`config.mk`:
```
export PLATFORM = asap7
export DESIGN_NAME = alu_nibble_seq
export DESIGN_NICKNAME = d
export VERILOG_FILES = /design/src/rtl/alu_nibble_seq.sv
export SDC_FILE = /design/constraint.sdc
export NUM_CORES = 1
export LEC_CHECK = 0
export BUFFER_PORTS_ARGS = -buffer_cell BUFx2_ASAP7_75t_R
export CAP_MARGIN = 5
export CORE_AREA = 0.8 0.8 10.7 10.9
export CORNER = TC
export DETAILED_ROUTE_END_ITERATION = 8
export DIE_AREA = 0 0 11.5 11.7
export PLACE_DENSITY = 0.69
export SYNTH_ARGS = -nofsm -noshare
export SYNTH_HDL_FRONTEND = slang
export SYNTH_SLANG_ARGS = --single-unit
export TNS_END_PERCENT = 100
```
`constraint.sdc`:
```
# times in ps, capacitances in fF
create_clock -name clk -period 630 [get_ports clk]
set_input_delay 126 -clock clk [delete_from_list [all_inputs] [get_ports clk]]
set_output_delay 126 -clock clk [all_outputs]
set_load 1 [all_outputs]
```
`src/rtl/alu_nibble_seq.sv`:
```
// Nibble-serial sequencer that drives an external 4-bit ALU slice to compute a 4*NIBBLES-bit result.
// Optional signed-overflow flag is enabled with macro ALU_NIBBLE_SEQ_OVF_EN.
module alu_nibble_seq #(
   parameter int NIBBLES = 4
) (
   input  logic                   clk,
   input  logic                   rst,
   input  logic                   start,
   input  logic [4*NIBBLES-1:0]   op_a,
   input  logic [4*NIBBLES-1:0]   op_b,
   input  logic [3:0]             op_s,
   input  logic                   op_m,
   input  logic                   op_cin,
   output logic [3:0]             alu_a,
   output logic [3:0]             alu_b,
   output logic [3:0]             alu_s,
   output logic                   alu_m,
   output logic                   alu_cin_re,
   input  logic [3:0]             alu_y,
   input  logic                   alu_cout_re,
   output logic                   busy,
   output logic                   done,
   output logic [4*NIBBLES-1:0]   result,
   output logic                   cout,
`ifdef ALU_NIBBLE_SEQ_OVF_EN
   output logic                   ovf,
`endif
   output logic                   zero
);

   localparam int W  = 4 * NIBBLES;
   localparam int KW = (NIBBLES > 1) ? $clog2(NIBBLES) : 1;

   typedef enum logic [1:0] {S_IDLE, S_RUN, S_DONE} state_t;

   state_t          r_state;
   state_t          w_state_nxt;
   logic [KW-1:0]   r_k;
   logic [KW+1:0]   w_base;
   logic [W-1:0]    r_a;
   logic [W-1:0]    r_b;
   logic [3:0]      r_s;
   logic            r_m;
   logic            r_cin;
   logic            r_chain_re;
   logic [W-1:0]    r_result;
   logic [W-1:0]    w_result_nxt;
   logic            r_cout;
   logic            r_zero;
   logic            w_accept;
   logic            w_last;

   assign w_base = {r_k, 2'b00};

   always_ff @(posedge clk) begin
      if (rst) r_state <= S_IDLE;
      else     r_state <= w_state_nxt;
   end

   always_comb begin
      w_state_nxt = r_state;
      w_accept    = 1'b0;
      w_last      = 1'b0;
      busy        = 1'b0;
      done        = 1'b0;
      alu_a       = 4'h0;
      alu_b       = 4'h0;
      alu_s       = 4'h0;
      alu_m       = 1'b0;
      alu_cin_re  = 1'b1;
      case (r_state)
         S_IDLE: begin
            if (start) begin
               w_accept    = 1'b1;
               w_state_nxt = S_RUN;
            end
         end
         S_RUN: begin
            busy  = 1'b1;
            alu_a = r_a[w_base +: 4];
            alu_b = r_b[w_base +: 4];
            alu_s = r_s;
            alu_m = r_m;
            // Logic mode keeps the carry inactive; nibble 0 takes the external carry.
            if (!r_m) alu_cin_re = (r_k == '0) ? ~r_cin : r_chain_re;
            if (r_k == KW'(NIBBLES - 1)) begin
               w_last      = 1'b1;
               w_state_nxt = S_DONE;
            end
         end
         S_DONE: begin
            busy        = 1'b1;
            done        = 1'b1;
            w_state_nxt = S_IDLE;
         end
         default: w_state_nxt = S_IDLE;
      endcase
   end

   always_comb begin
      w_result_nxt = r_result;
      w_result_nxt[w_base +: 4] = alu_y;
   end

   always_ff @(posedge clk) begin
      if (w_accept && !rst) begin
         r_a   <= op_a;
         r_b   <= op_b;
         r_s   <= op_s;
         r_m   <= op_m;
         r_cin <= op_cin;
      end
   end

   always_ff @(posedge clk) begin
      if (rst) begin
         r_k        <= '0;
         r_result   <= '0;
         r_cout     <= 1'b0;
         r_zero     <= 1'b0;
         r_chain_re <= 1'b1;
`ifdef ALU_NIBBLE_SEQ_OVF_EN
         ovf        <= 1'b0;
`endif
      end else if (w_accept) begin
         r_k <= '0;
      end else if (r_state == S_RUN) begin
         r_result   <= w_result_nxt;
         r_chain_re <= alu_cout_re;
         r_k        <= r_k + KW'(1);
         if (w_last) begin
            r_cout <= ~r_m & ~alu_cout_re;
            r_zero <= (w_result_nxt == '0);
`ifdef ALU_NIBBLE_SEQ_OVF_EN
            // Signed overflow only for add (s=9) and subtract (s=6) in arithmetic mode.
            if (!r_m && r_s == 4'h9)
               ovf <= (r_a[W-1] == r_b[W-1]) & (w_result_nxt[W-1] != r_a[W-1]);
            else if (!r_m && r_s == 4'h6)
               ovf <= (r_a[W-1] != r_b[W-1]) & (w_result_nxt[W-1] != r_a[W-1]);
            else
               ovf <= 1'b0;
`endif
         end
      end
   end

   assign result = r_result;
   assign cout   = r_cout;
   assign zero   = r_zero;

endmodule

```
==> flow_metrics.tcl, run 1 <==
set metrics [dict create \
    final_core_utilization_pct 50.4 \
    total_power_w 0.000312 \
    post-route-period-util_pct 76.1 \
    synth_fp_nets 388 \
    multi_input_comb_area_um2 20.3 \
    async_flop_share_pct 0 \
    die-area_um2 135 \
    final_max_slew_viol_count 0 \
    final-seq-area_um2 17.8 \
    timing.slew.headroom_pct 47.7 \
    numClockSinks 61 \
    p_leak_nw 42.8 \
    worstPathRequired_ps 504 \
    synth_seq_cells 61 \
    setup.worst_path.end_class "primary output" \
    ioPinCount 80 \
    num_antenna_cells 0 \
    layout_min_cycle_time_ps 479 \
    postCtsSetupRepairBufs 0 \
    drc_errors 0 \
    crit_fanout 24 \
    num_rows 37 \
    clock_tree.htree_level_count 3 \
    initial_cell_density_of_the_core_pct 43.3 \
    power.ir.vdd_worst_mv 1.51 \
    synthFlopType "DFFHQNx1" \
    cts.root.buffer_cell "BUFx2" \
    critPathKind "reg -> out" \
    run_status "finished clean" \
    synth_cell_type_count 26 \
    final_cell_area_um2 49.7 \
    detail_route.wirelength_um 832 \
    final_estimated_routing_congestion_in_global_placement 0.566 \
    fillers 572 \
    timing.reg2reg.setup_slack_ps 284 \
    drive_gt1_share_pct 37.3 \
    cts_resized 0 \
    critical_path.startpoint_type "flop" \
    synth_area_um2 42.7 \
    power_density_mw_per_mm2 6280 \
    achievable-frequency_mhz 2090 \
    final_nets 457 \
    ys_warns 1 \
    detail_route.first_pass.iterations 4 \
    cts.clk_slew.worst_paths_ps 35 \
    setup_viol_count_final 0 \
    holdWs_ps 68.2 \
    wire_per_inst_um 1.70 \
    most-common-layout-cells "BUFx2 (89), DFFHQNx1 (61), AO21x1 (57), NOR2x1 (46), INVx1 (45)" \
    cts_inserted_buffers 9 \
    ys_seq_area_share_pct 41.6 \
    design.core.area_um2 98.7 \
    placement.io_buffers 79 \
    timing_hold_violations_final 0 \
    cap_violations 0 \
    hold_class "reg -> reg" \
    syn_inst 342 \
    largest_net_degree_at_the_start_of_global_routing 74 \
    global_route.usage.total_pct 7.67 \
    dp_hpwl_um 596 \
    area_growth_pct 16.4 \
    setup_tns_ps 0 \
    placement.cell_area_um2 48.2 \
    source_to_sink_clock_delay_at_the_later_pin_of_the_worst_skew_pair_ps 62 \
    antenna_left 0 \
    worst_slew_pin_slew_ps 167 \
    synth_area_per_cell_um2 0.125 \
    die_height_um 11.7 \
    cts_buffer_depth 2 \
    grt_overflow_total 0 \
    arrival_time_of_the_worst_setup_path_ps 353 \
    worst_clock_skew_ps 5.12 \
    cts_hold_repair.buffers 0 \
    via_count 3033 \
    drt-vias-per-instance 6.19 \
    grt_pass1_vias 2939 \
    tritoncts "built" \
    r2r-start "r_k[0]" \
    grt_pass1_wl_um 1330 \
    rsz_0062_raised_after_global_routing "no" \
    die_width_um 11.5 \
    hold_path_startpoint "result[9]" \
    initialDrtViolationCount 91 \
    layout_commonest_cell "BUFx2" \
    critPathLaunch "r_k[0]" \
]
==> kinds of logic (layout without fill, tap and decap cells) <==
family	after synthesis	after routing	synth area share, %
AOI/OAI and AO/OA	110	110	26.0
and+or+nand+nor	102	102	21.4
buffers and inverters	69	143	11.0
DFF	61	61	41.6
==> registers in the layout, summed over array words and instances (netlist names) <==
register    count
r_cin           1
r_state         2
result         16
r_a            16
r_m             1
r_k             2
r_b            16
cout            1
r_chain_re      1
r_s             4
zero            1
==> synth_stat cells, types with 2 or more instances <==
master / count / area (µm²)
BUFx2: 7 / 0.510
AO32x1: 2 / 0.233
NAND2x1: 27 / 2.36
AO21x2: 2 / 0.204
BUFx3: 4 / 0.350
DFFHQNx1: 61 / 17.8
NOR2x1: 46 / 4.02
OR3x1: 5 / 0.437
BUFx4f: 2 / 0.233
INVx1: 45 / 1.97
AND3x1: 9 / 0.787
AO21x1: 57 / 4.99
AND2x2: 6 / 0.525
AND4x1: 5 / 0.510
BUFx6f: 9 / 1.31
OA21x2: 13 / 1.33
AOI22x1: 2 / 0.292
OA211x2: 32 / 3.73
==> metrics by stage <==
stage               cells  worst slack, ps
finish                490              151
CTS                   490              148
global route          490              131
floorplan             342              298
global placement      474              225
detailed placement    474              223
==> critical path, stage by stage, from the launching register on <==
cell and delay, ps:
DFFHQNx1 126, BUFx3 65, NAND2x1 14, OA211x2 36, OA21x2 25, BUFx2 19
==> power breakdown <==
part           internal [W]   total, W  switching [W]
Combinational     0.0000432  0.0000766      0.0000334
Sequential         0.000141   0.000156      0.0000155
Clock             0.0000360  0.0000794      0.0000434
Total              0.000220   0.000312      0.0000923
==> routing by layer <==
metal / vias up / wire length [µm] / track usage, % / share of wire, %
M7: - / 0 / 0 / 0
M6: 0 / 0 / 0 / 0
M5: 0 / 38 / 3.52 / 4.6
M4: 52 / 82 / 3.26 / 9.9
M3: 180 / 375 / 14.2 / 45
M2: 1528 / 336 / 16.9 / 40
M1: 1273 / - / - / -
==> final cells by class <==
| class | count | share of cell area (%) |
|---|---|---|
| repair buffers | 81 | 12.0 |
| flip-flops and latches | 61 | 35.8 |
| well taps | 74 | 4.34 |
| inverters | 46 | 4.08 |
| clock inverters | 2 | 0.293 |
| multi-input cells | 212 | 40.7 |
| clock buffers | 14 | 2.76 |
==> worst paths after layout <==
kind              depth (start not counted)        to
setup / recovery                          5  alu_b[2]
hold / removal                            2      zero
setup reg to reg                          6      zero
hold reg to reg                           2      zero
No activity file was read; power rests on OpenSTA's default activity.
==> run 2: changes to the inputs <==
--- a/config.mk
+++ b/config.mk
@@ -5,6 +5,7 @@
 export SDC_FILE = /design/constraint.sdc
 export NUM_CORES = 1
 export LEC_CHECK = 0
+export ABC_AREA = 1
 export BUFFER_PORTS_ARGS = -buffer_cell BUFx2_ASAP7_75t_R
 export CAP_MARGIN = 5
 export CORE_AREA = 0.8 0.8 10.7 10.9
==> constraint.sdc (replaced) <==
# times in ps, capacitances in fF
create_clock -name clk -period 475 [get_ports clk]
set_input_delay 95 -clock clk [delete_from_list [all_inputs] [get_ports clk]]
set_output_delay 95 -clock clk [all_outputs]
set_load 1 [all_outputs]
==> run 2 against run 1 <==
Sequential power rose by 29%. Sequential share of layout area is 0.73 points lower. Global-route usage up 0.10 points. First-iteration DRC count shrank 21%. Design area rose by 2.1%. Count of clock-buffer cells in the layout rose by 2. Area after synthesis decreased by 0.27%. Via count decreased by 2.6%. Die area unchanged. Flip-flop and latch count did not move. Register-to-register slack worse by 100 ps. Clock power is 62% higher. Largest cell class unchanged. Largest power group unchanged. Highest routed layer unchanged.
==> flow_metrics.tcl, run 2 <==
set metrics [dict create \
    cts_resized 0 \
    global_route.usage.total_pct 7.77 \
    cts.root.buffer_cell "BUFx2" \
    cts_hold_repair.buffers 0 \
    power.ir.vdd_worst_mv 2.25 \
    final_max_slew_viol_count 0 \
    clock_tree.htree_level_count 3 \
    power_density_mw_per_mm2 8140 \
    layout_commonest_cell "BUFx2" \
    cts_inserted_buffers 9 \
    detail_route.wirelength.m2_um 343 \
    yosys.area.top_type "DFFHQNx1" \
    worst_clock_skew_ps 5.61 \
    setup.worst_path.end_class "primary output" \
    timing.reg2reg.setup_slack_ps 184 \
    most_numerous_cell_in_the_yosys_netlist "DFFHQNx1" \
    cts.clk_slew.worst_paths_ps 33 \
    setup_viol_count_final 0 \
    design.core.area_um2 98.7 \
    hold_path_startpoint "op_b[1]" \
    rr_worst_depth 8 \
    antenna_left 0 \
    detailroute.wirelength.m4_um 76 \
    worst_slew_pin_slew_ps 150 \
    synth_area_um2 42.6 \
    synth_fp_nets 368 \
    source_to_sink_clock_delay_at_the_later_pin_of_the_worst_skew_pair_ps 62 \
    reg2reg_to "zero" \
    cap_violations 0 \
    synth_cell_type_count 23 \
    crit_path_max_incr_delay_ps 63 \
    synth_seq_cells 61 \
    synthFlopType "DFFHQNx1" \
    synth.top_cells.by_count "DFFHQNx1 (61), AO21x1 (53), NOR2x1 (53)" \
    total_power_w 0.000413 \
    netlist_top_cells_area "DFFHQNx1 (42%), AO21x1 (11%), NOR2x1 (11%)" \
    timing.slew.headroom_pct 53.1 \
    crit_end "alu_a[0]" \
    syn_inst 322 \
    crit_fanout 12 \
    wire_per_inst_um 1.71 \
    timing_hold_violations_final 0 \
    via_count 2955 \
    die_height_um 11.7 \
    synth_area_per_cell_um2 0.132 \
    numClockSinks 61 \
    grt_pass1_wl_um 1350 \
    final_nets 442 \
    cts_buffer_depth 2 \
    hold_class "in -> reg" \
    area_growth_pct 19.1 \
    drive_gt1_share_pct 33.2 \
    placement.io_buffers 79 \
    largest_net_degree_at_the_start_of_global_routing 37 \
    dp_hpwl_um 596 \
    netlist.area_leader.share_pct 41.7 \
    r2r-start "r_k[0]" \
    num_rows 37 \
    worstPathCellList "BUFx3 > NOR2x1 > INVx4 > OAI22x1 > OA21x2 > BUFx2" \
    drc_errors 0 \
    critPathLaunch "r_k[0]" \
    critPathKind "reg -> out" \
    drt-vias-per-instance 6.22 \
    grt_pass1_vias 2990 \
    p_leak_nw 43.0 \
    slowest_stage "DFFHQNx1" \
    initialDrtViolationCount 72 \
    tritoncts "built" \
    detail_route.wirelength_um 814 \
    layout_min_cycle_time_ps 416 \
    worstPathRequired_ps 380 \
    achievable-frequency_mhz 2400 \
    ys_warns 1 \
    post-route-period-util_pct 87.6 \
    wl_m3_um 369 \
    die-area_um2 135 \
    postCtsSetupRepairBufs 0 \
    initial_cell_density_of_the_core_pct 43.2 \
    ioPinCount 80 \
    ys_seq_area_share_pct 41.7 \
    arrival_time_of_the_worst_setup_path_ps 321 \
    critical_path.startpoint_type "flop" \
    rsz_0062_raised_after_global_routing "no" \
    detail_route.first_pass.iterations 4 \
    most-common-layout-cells "BUFx2 (88), DFFHQNx1 (61), NOR2x1 (53), AO21x1 (53), INVx1 (26)" \
    run_status "finished clean" \
    final_estimated_routing_congestion_in_global_placement 0.548 \
    async_flop_share_pct 0 \
    grt_overflow_total 0 \
    setup_tns_ps 0 \
    die_width_um 11.5 \
    num_antenna_cells 0 \
]
[run 2: cell types whose count changed after synthesis, sizes merged, moves of 9 or more]
| cell | previous run | this run |
|---|---|---|
| OA211 | 32 | 1 |
| INV | 46 | 30 |
| OAI21 | 1 | 17 |
| OAI22 | 0 | 16 |
| AOI21 | 0 | 12 |
| OA21 | 13 | 22 |
[run 2: per-layer routing]
| layer | track usage [%] | vias to the layer above | part of all wire (%) |
|---|---|---|---|
| M1 | - | 1217 | - |
| M7 | 0 | - | 0 |
| M6 | 0 | 0 | 0 |
| M2 | 18.0 | 1535 | 42 |
| M5 | 2.19 | 0 | 2.9 |
| M4 | 3.26 | 40 | 9.3 |
| M3 | 14.7 | 163 | 45 |
[run 2: power breakdown]
group,switching (W),internal (W)
clock network,0.0000569,0.0000724
logic,0.0000404,0.0000428
registers,0.0000186,0.000182
[run 2: logic make-up after synthesis]
family / share of synthesized area [%]
AND/OR/NAND/NOR: 19.5
AO/OA/AOI/OAI: 30.1
flip-flops: 41.7
buffers and inverters: 8.62
[run 2: worst max-delay path: cells and delay by family, from the launching register on]
| family | cells | cell delay (ps) |
|---|---|---|
| buf+inv | 3 | 99 |
| simple gates | 1 | 45 |
| compound gates | 2 | 46 |
| flops | 1 | 63 |
[run 2: worst min-delay path by stage]
| stage | end | slack, ps | depth (start not counted) |
|---|---|---|---|
| after global routing | r_b[0] | 41 | 2 |
| after CTS | r_a[4] | 47 | 2 |
| final | r_b[1] | 48 | 2 |
| after global placement | r_chain_re | 66 | 2 |
| after detailed placement | r_chain_re | 66 | 2 |
| after floorplan | r_chain_re | 64 | 2 |
[run 2: stage by stage]
stage | instances | hold slack, ps | cell area, µm² | worst slack (ps) | utilization (%)
after CTS | 475 | 47.0 | 50.8 | 58.9 | 51.4
after global routing | 475 | 41.1 | 50.8 | 42.8 | 51.4
after detailed placement | 459 | 66.5 | 48.8 | 113 | 49.4
after global placement | 459 | 65.9 | 48.8 | 119 | 49.4
after floorplan | 322 | 63.8 | 42.6 | 186 | -
final | 475 | 48.1 | 50.8 | 58.9 | 51.4
[run 2: cell type report]
class,count,area (µm²)
tap,74,2.16
timing repair buffer,84,6.25
multi-input combinational,210,21.2
clock buffer,16,1.97
fill,543,48.0
sequential,61,17.8
inverter,30,1.44
==> run 3: changes to the inputs <==
--- a/config.mk
+++ b/config.mk
@@ -10,9 +10,11 @@
 export CAP_MARGIN = 5
 export CORE_AREA = 0.8 0.8 10.7 10.9
 export CORNER = TC
+export CTS_CLUSTER_DIAMETER = 8
 export DETAILED_ROUTE_END_ITERATION = 8
 export DIE_AREA = 0 0 11.5 11.7
 export PLACE_DENSITY = 0.69
+export RECOVER_POWER = 25
 export SYNTH_ARGS = -nofsm -noshare
 export SYNTH_HDL_FRONTEND = slang
 export SYNTH_SLANG_ARGS = --single-unit
==> run 3 against run 2 <==
Maximum frequency is 4.4% lower. Final cell count stayed put. Worst hold slack hardly changed. Clock skew barely moved. Via count fell by 0.10%. Power about the same. Flip-flop and latch count unchanged. Critical path type unchanged.
==> flow_metrics.tcl, run 3 (same netlist as run 2, synthesis figures left out) <==
set metrics [dict create \
    run_status "finished clean" \
    detail_route.first_pass.iterations 4 \
    critPathKind "reg -> out" \
    timing.slew.headroom_pct 53.0 \
    timing.reg2reg.setup_slack_ps 164 \
    worst_slew_pin_slew_ps 151 \
    critPathLaunch "r_k[0]" \
    grt_overflow_total 0 \
    initial_cell_density_of_the_core_pct 43.2 \
    r2r-start "r_k[0]" \
    p_int_w 0.000297 \
    clock_tree.htree_level_count 3 \
    drt-vias-per-instance 6.21 \
    detail_route.wirelength_um 814 \
    final_nets 442 \
    setup_slack_ps 39.6 \
    global_route.usage.total_pct 7.77 \
    die_height_um 11.7 \
    final_estimated_routing_congestion_in_global_placement 0.548 \
    wire_per_inst_um 1.71 \
    pre_cts_slack_ps 113 \
    dp_hpwl_um 596 \
    final_max_slew_viol_count 0 \
    worst-path-buf-inv 3 \
    drc_errors 0 \
    sw_frac_of_total_pct 28.1 \
    cts_resized 0 \
    post-route-period-util_pct 91.7 \
    design.core.area_um2 98.7 \
    cts_buffer_depth 2 \
    cts.clk_slew.worst_paths_ps 33 \
    crit_path_max_incr_delay_ps 62 \
    tritoncts "built" \
    crit_path_depth 6 \
    crit_fanout 12 \
    grt_pass1_wl_um 1350 \
    critical-path-top-delay-family "buffers and inverters" \
    worstPathCellList "BUFx2 > NOR2x1 > INVx4 > OAI22x1 > OA21x2 > BUFx2" \
    cts_inserted_buffers 9 \
    slowest_stage "DFFHQNx1" \
    largest_net_degree_at_the_start_of_global_routing 37 \
    timing_hold_violations_final 0 \
    rsz_0062_raised_after_global_routing "no" \
    grt_pass1_vias 2990 \
    achievable-frequency_mhz 2300 \
    critical_path.startpoint_type "flop" \
    clock_power_share_pct 31.3 \
    most-common-layout-cells "BUFx2 (89), DFFHQNx1 (61), NOR2x1 (53), AO21x1 (53), INVx1 (26)" \
    num_antenna_cells 0 \
    cts.root.buffer_cell "BUFx2" \
    source_to_sink_clock_delay_at_the_later_pin_of_the_worst_skew_pair_ps 62 \
    setup.worst_path.end_class "primary output" \
    worst_clock_skew_ps 5.62 \
    initialDrtViolationCount 63 \
    layout_commonest_cell "BUFx2" \
    share_comb_of_total_power_pct 20.1 \
    setup_tns_ps 0 \
    die-area_um2 135 \
    via_count 2952 \
    share_seq_of_total_power_pct 48.6 \
    placement.io_buffers 79 \
    net-switching-power_w 0.000116 \
    p_leak_nw 42.9 \
    ioPinCount 80 \
    cts_hold_repair.buffers 0 \
    worstPathRequired_ps 380 \
    reg2reg_to "zero" \
    area_growth_pct 19.1 \
    num_rows 37 \
    arrival_time_of_the_worst_setup_path_ps 340 \
    cap_violations 0 \
    power.ir.vdd_worst_mv 2.25 \
    numClockSinks 61 \
    drive_gt1_share_pct 33.2 \
    setup_viol_count_final 0 \
    power_density_mw_per_mm2 8140 \
    crit_end "alu_a[0]" \
    die_width_um 11.5 \
    hold_class "in -> reg" \
    layout_min_cycle_time_ps 435 \
    postCtsSetupRepairBufs 0 \
    antenna_left 0 \
    fillers 544 \
    most_frequent_cp_cell "BUFx2" \
    rr_worst_depth 8 \
]
run 3: worst min path at each step:
stage | startpoint | to | slack [ps] | depth (start not counted)
global placement | r_chain_re | r_chain_re | 66 | 2
floorplan | r_chain_re | r_chain_re | 64 | 2
finish | op_b[1] | r_b[1] | 48 | 2
global route | op_b[0] | r_b[0] | 41 | 2
detailed placement | r_chain_re | r_chain_re | 66 | 2
CTS | op_a[4] | r_a[4] | 47 | 2
run 3: stage by stage:
stage | util, % | total power, W | hold WS [ps] | std cells | instance area, µm²
6_report | 51.4 | 0.000413 | 48.1 | 475 | 50.8
5_1_grt | 51.4 | 0.000426 | 41.1 | 475 | 50.8
4_1_cts | 51.4 | 0.000414 | 47.0 | 475 | 50.8
3_5_place_dp | 49.4 | 0.000291 | 66.5 | 459 | 48.8
3_3_place_gp | 49.4 | 0.000290 | 65.9 | 459 | 48.8
2_1_floorplan | - | 0.000273 | 63.8 | 322 | 42.6
run 3: cell type report:
cell class / instances / area [µm²] / share of cell area (%)
Inverter: 30 / 1.44 / 2.84
Multi-Input combinational cell: 210 / 21.2 / 41.7
Clock buffer: 16 / 1.97 / 3.88
Tap cell: 74 / 2.16 / 4.25
Sequential cell: 61 / 17.8 / 35.0
Timing Repair Buffer: 84 / 6.24 / 12.3
run 3: power by group through the flow:
stage	Sequential (W)	Combinational [W]	Clock, W
final	0.000201	0.0000831	0.000129
after global routing	0.000202	0.0000883	0.000135
after CTS	0.000201	0.0000838	0.000130
after detailed placement	0.000207	0.0000835	0
after global placement	0.000207	0.0000827	0
after floorplan	0.000205	0.0000677	0
run 3: routing by layer:
metal | routed length [µm] | global-route usage (%)
M4 | 74 | 3.26
M5 | 24 | 2.19
M7 | 0 | 0
M6 | 0 | 0
M2 | 347 | 18.0
M3 | 367 | 14.7
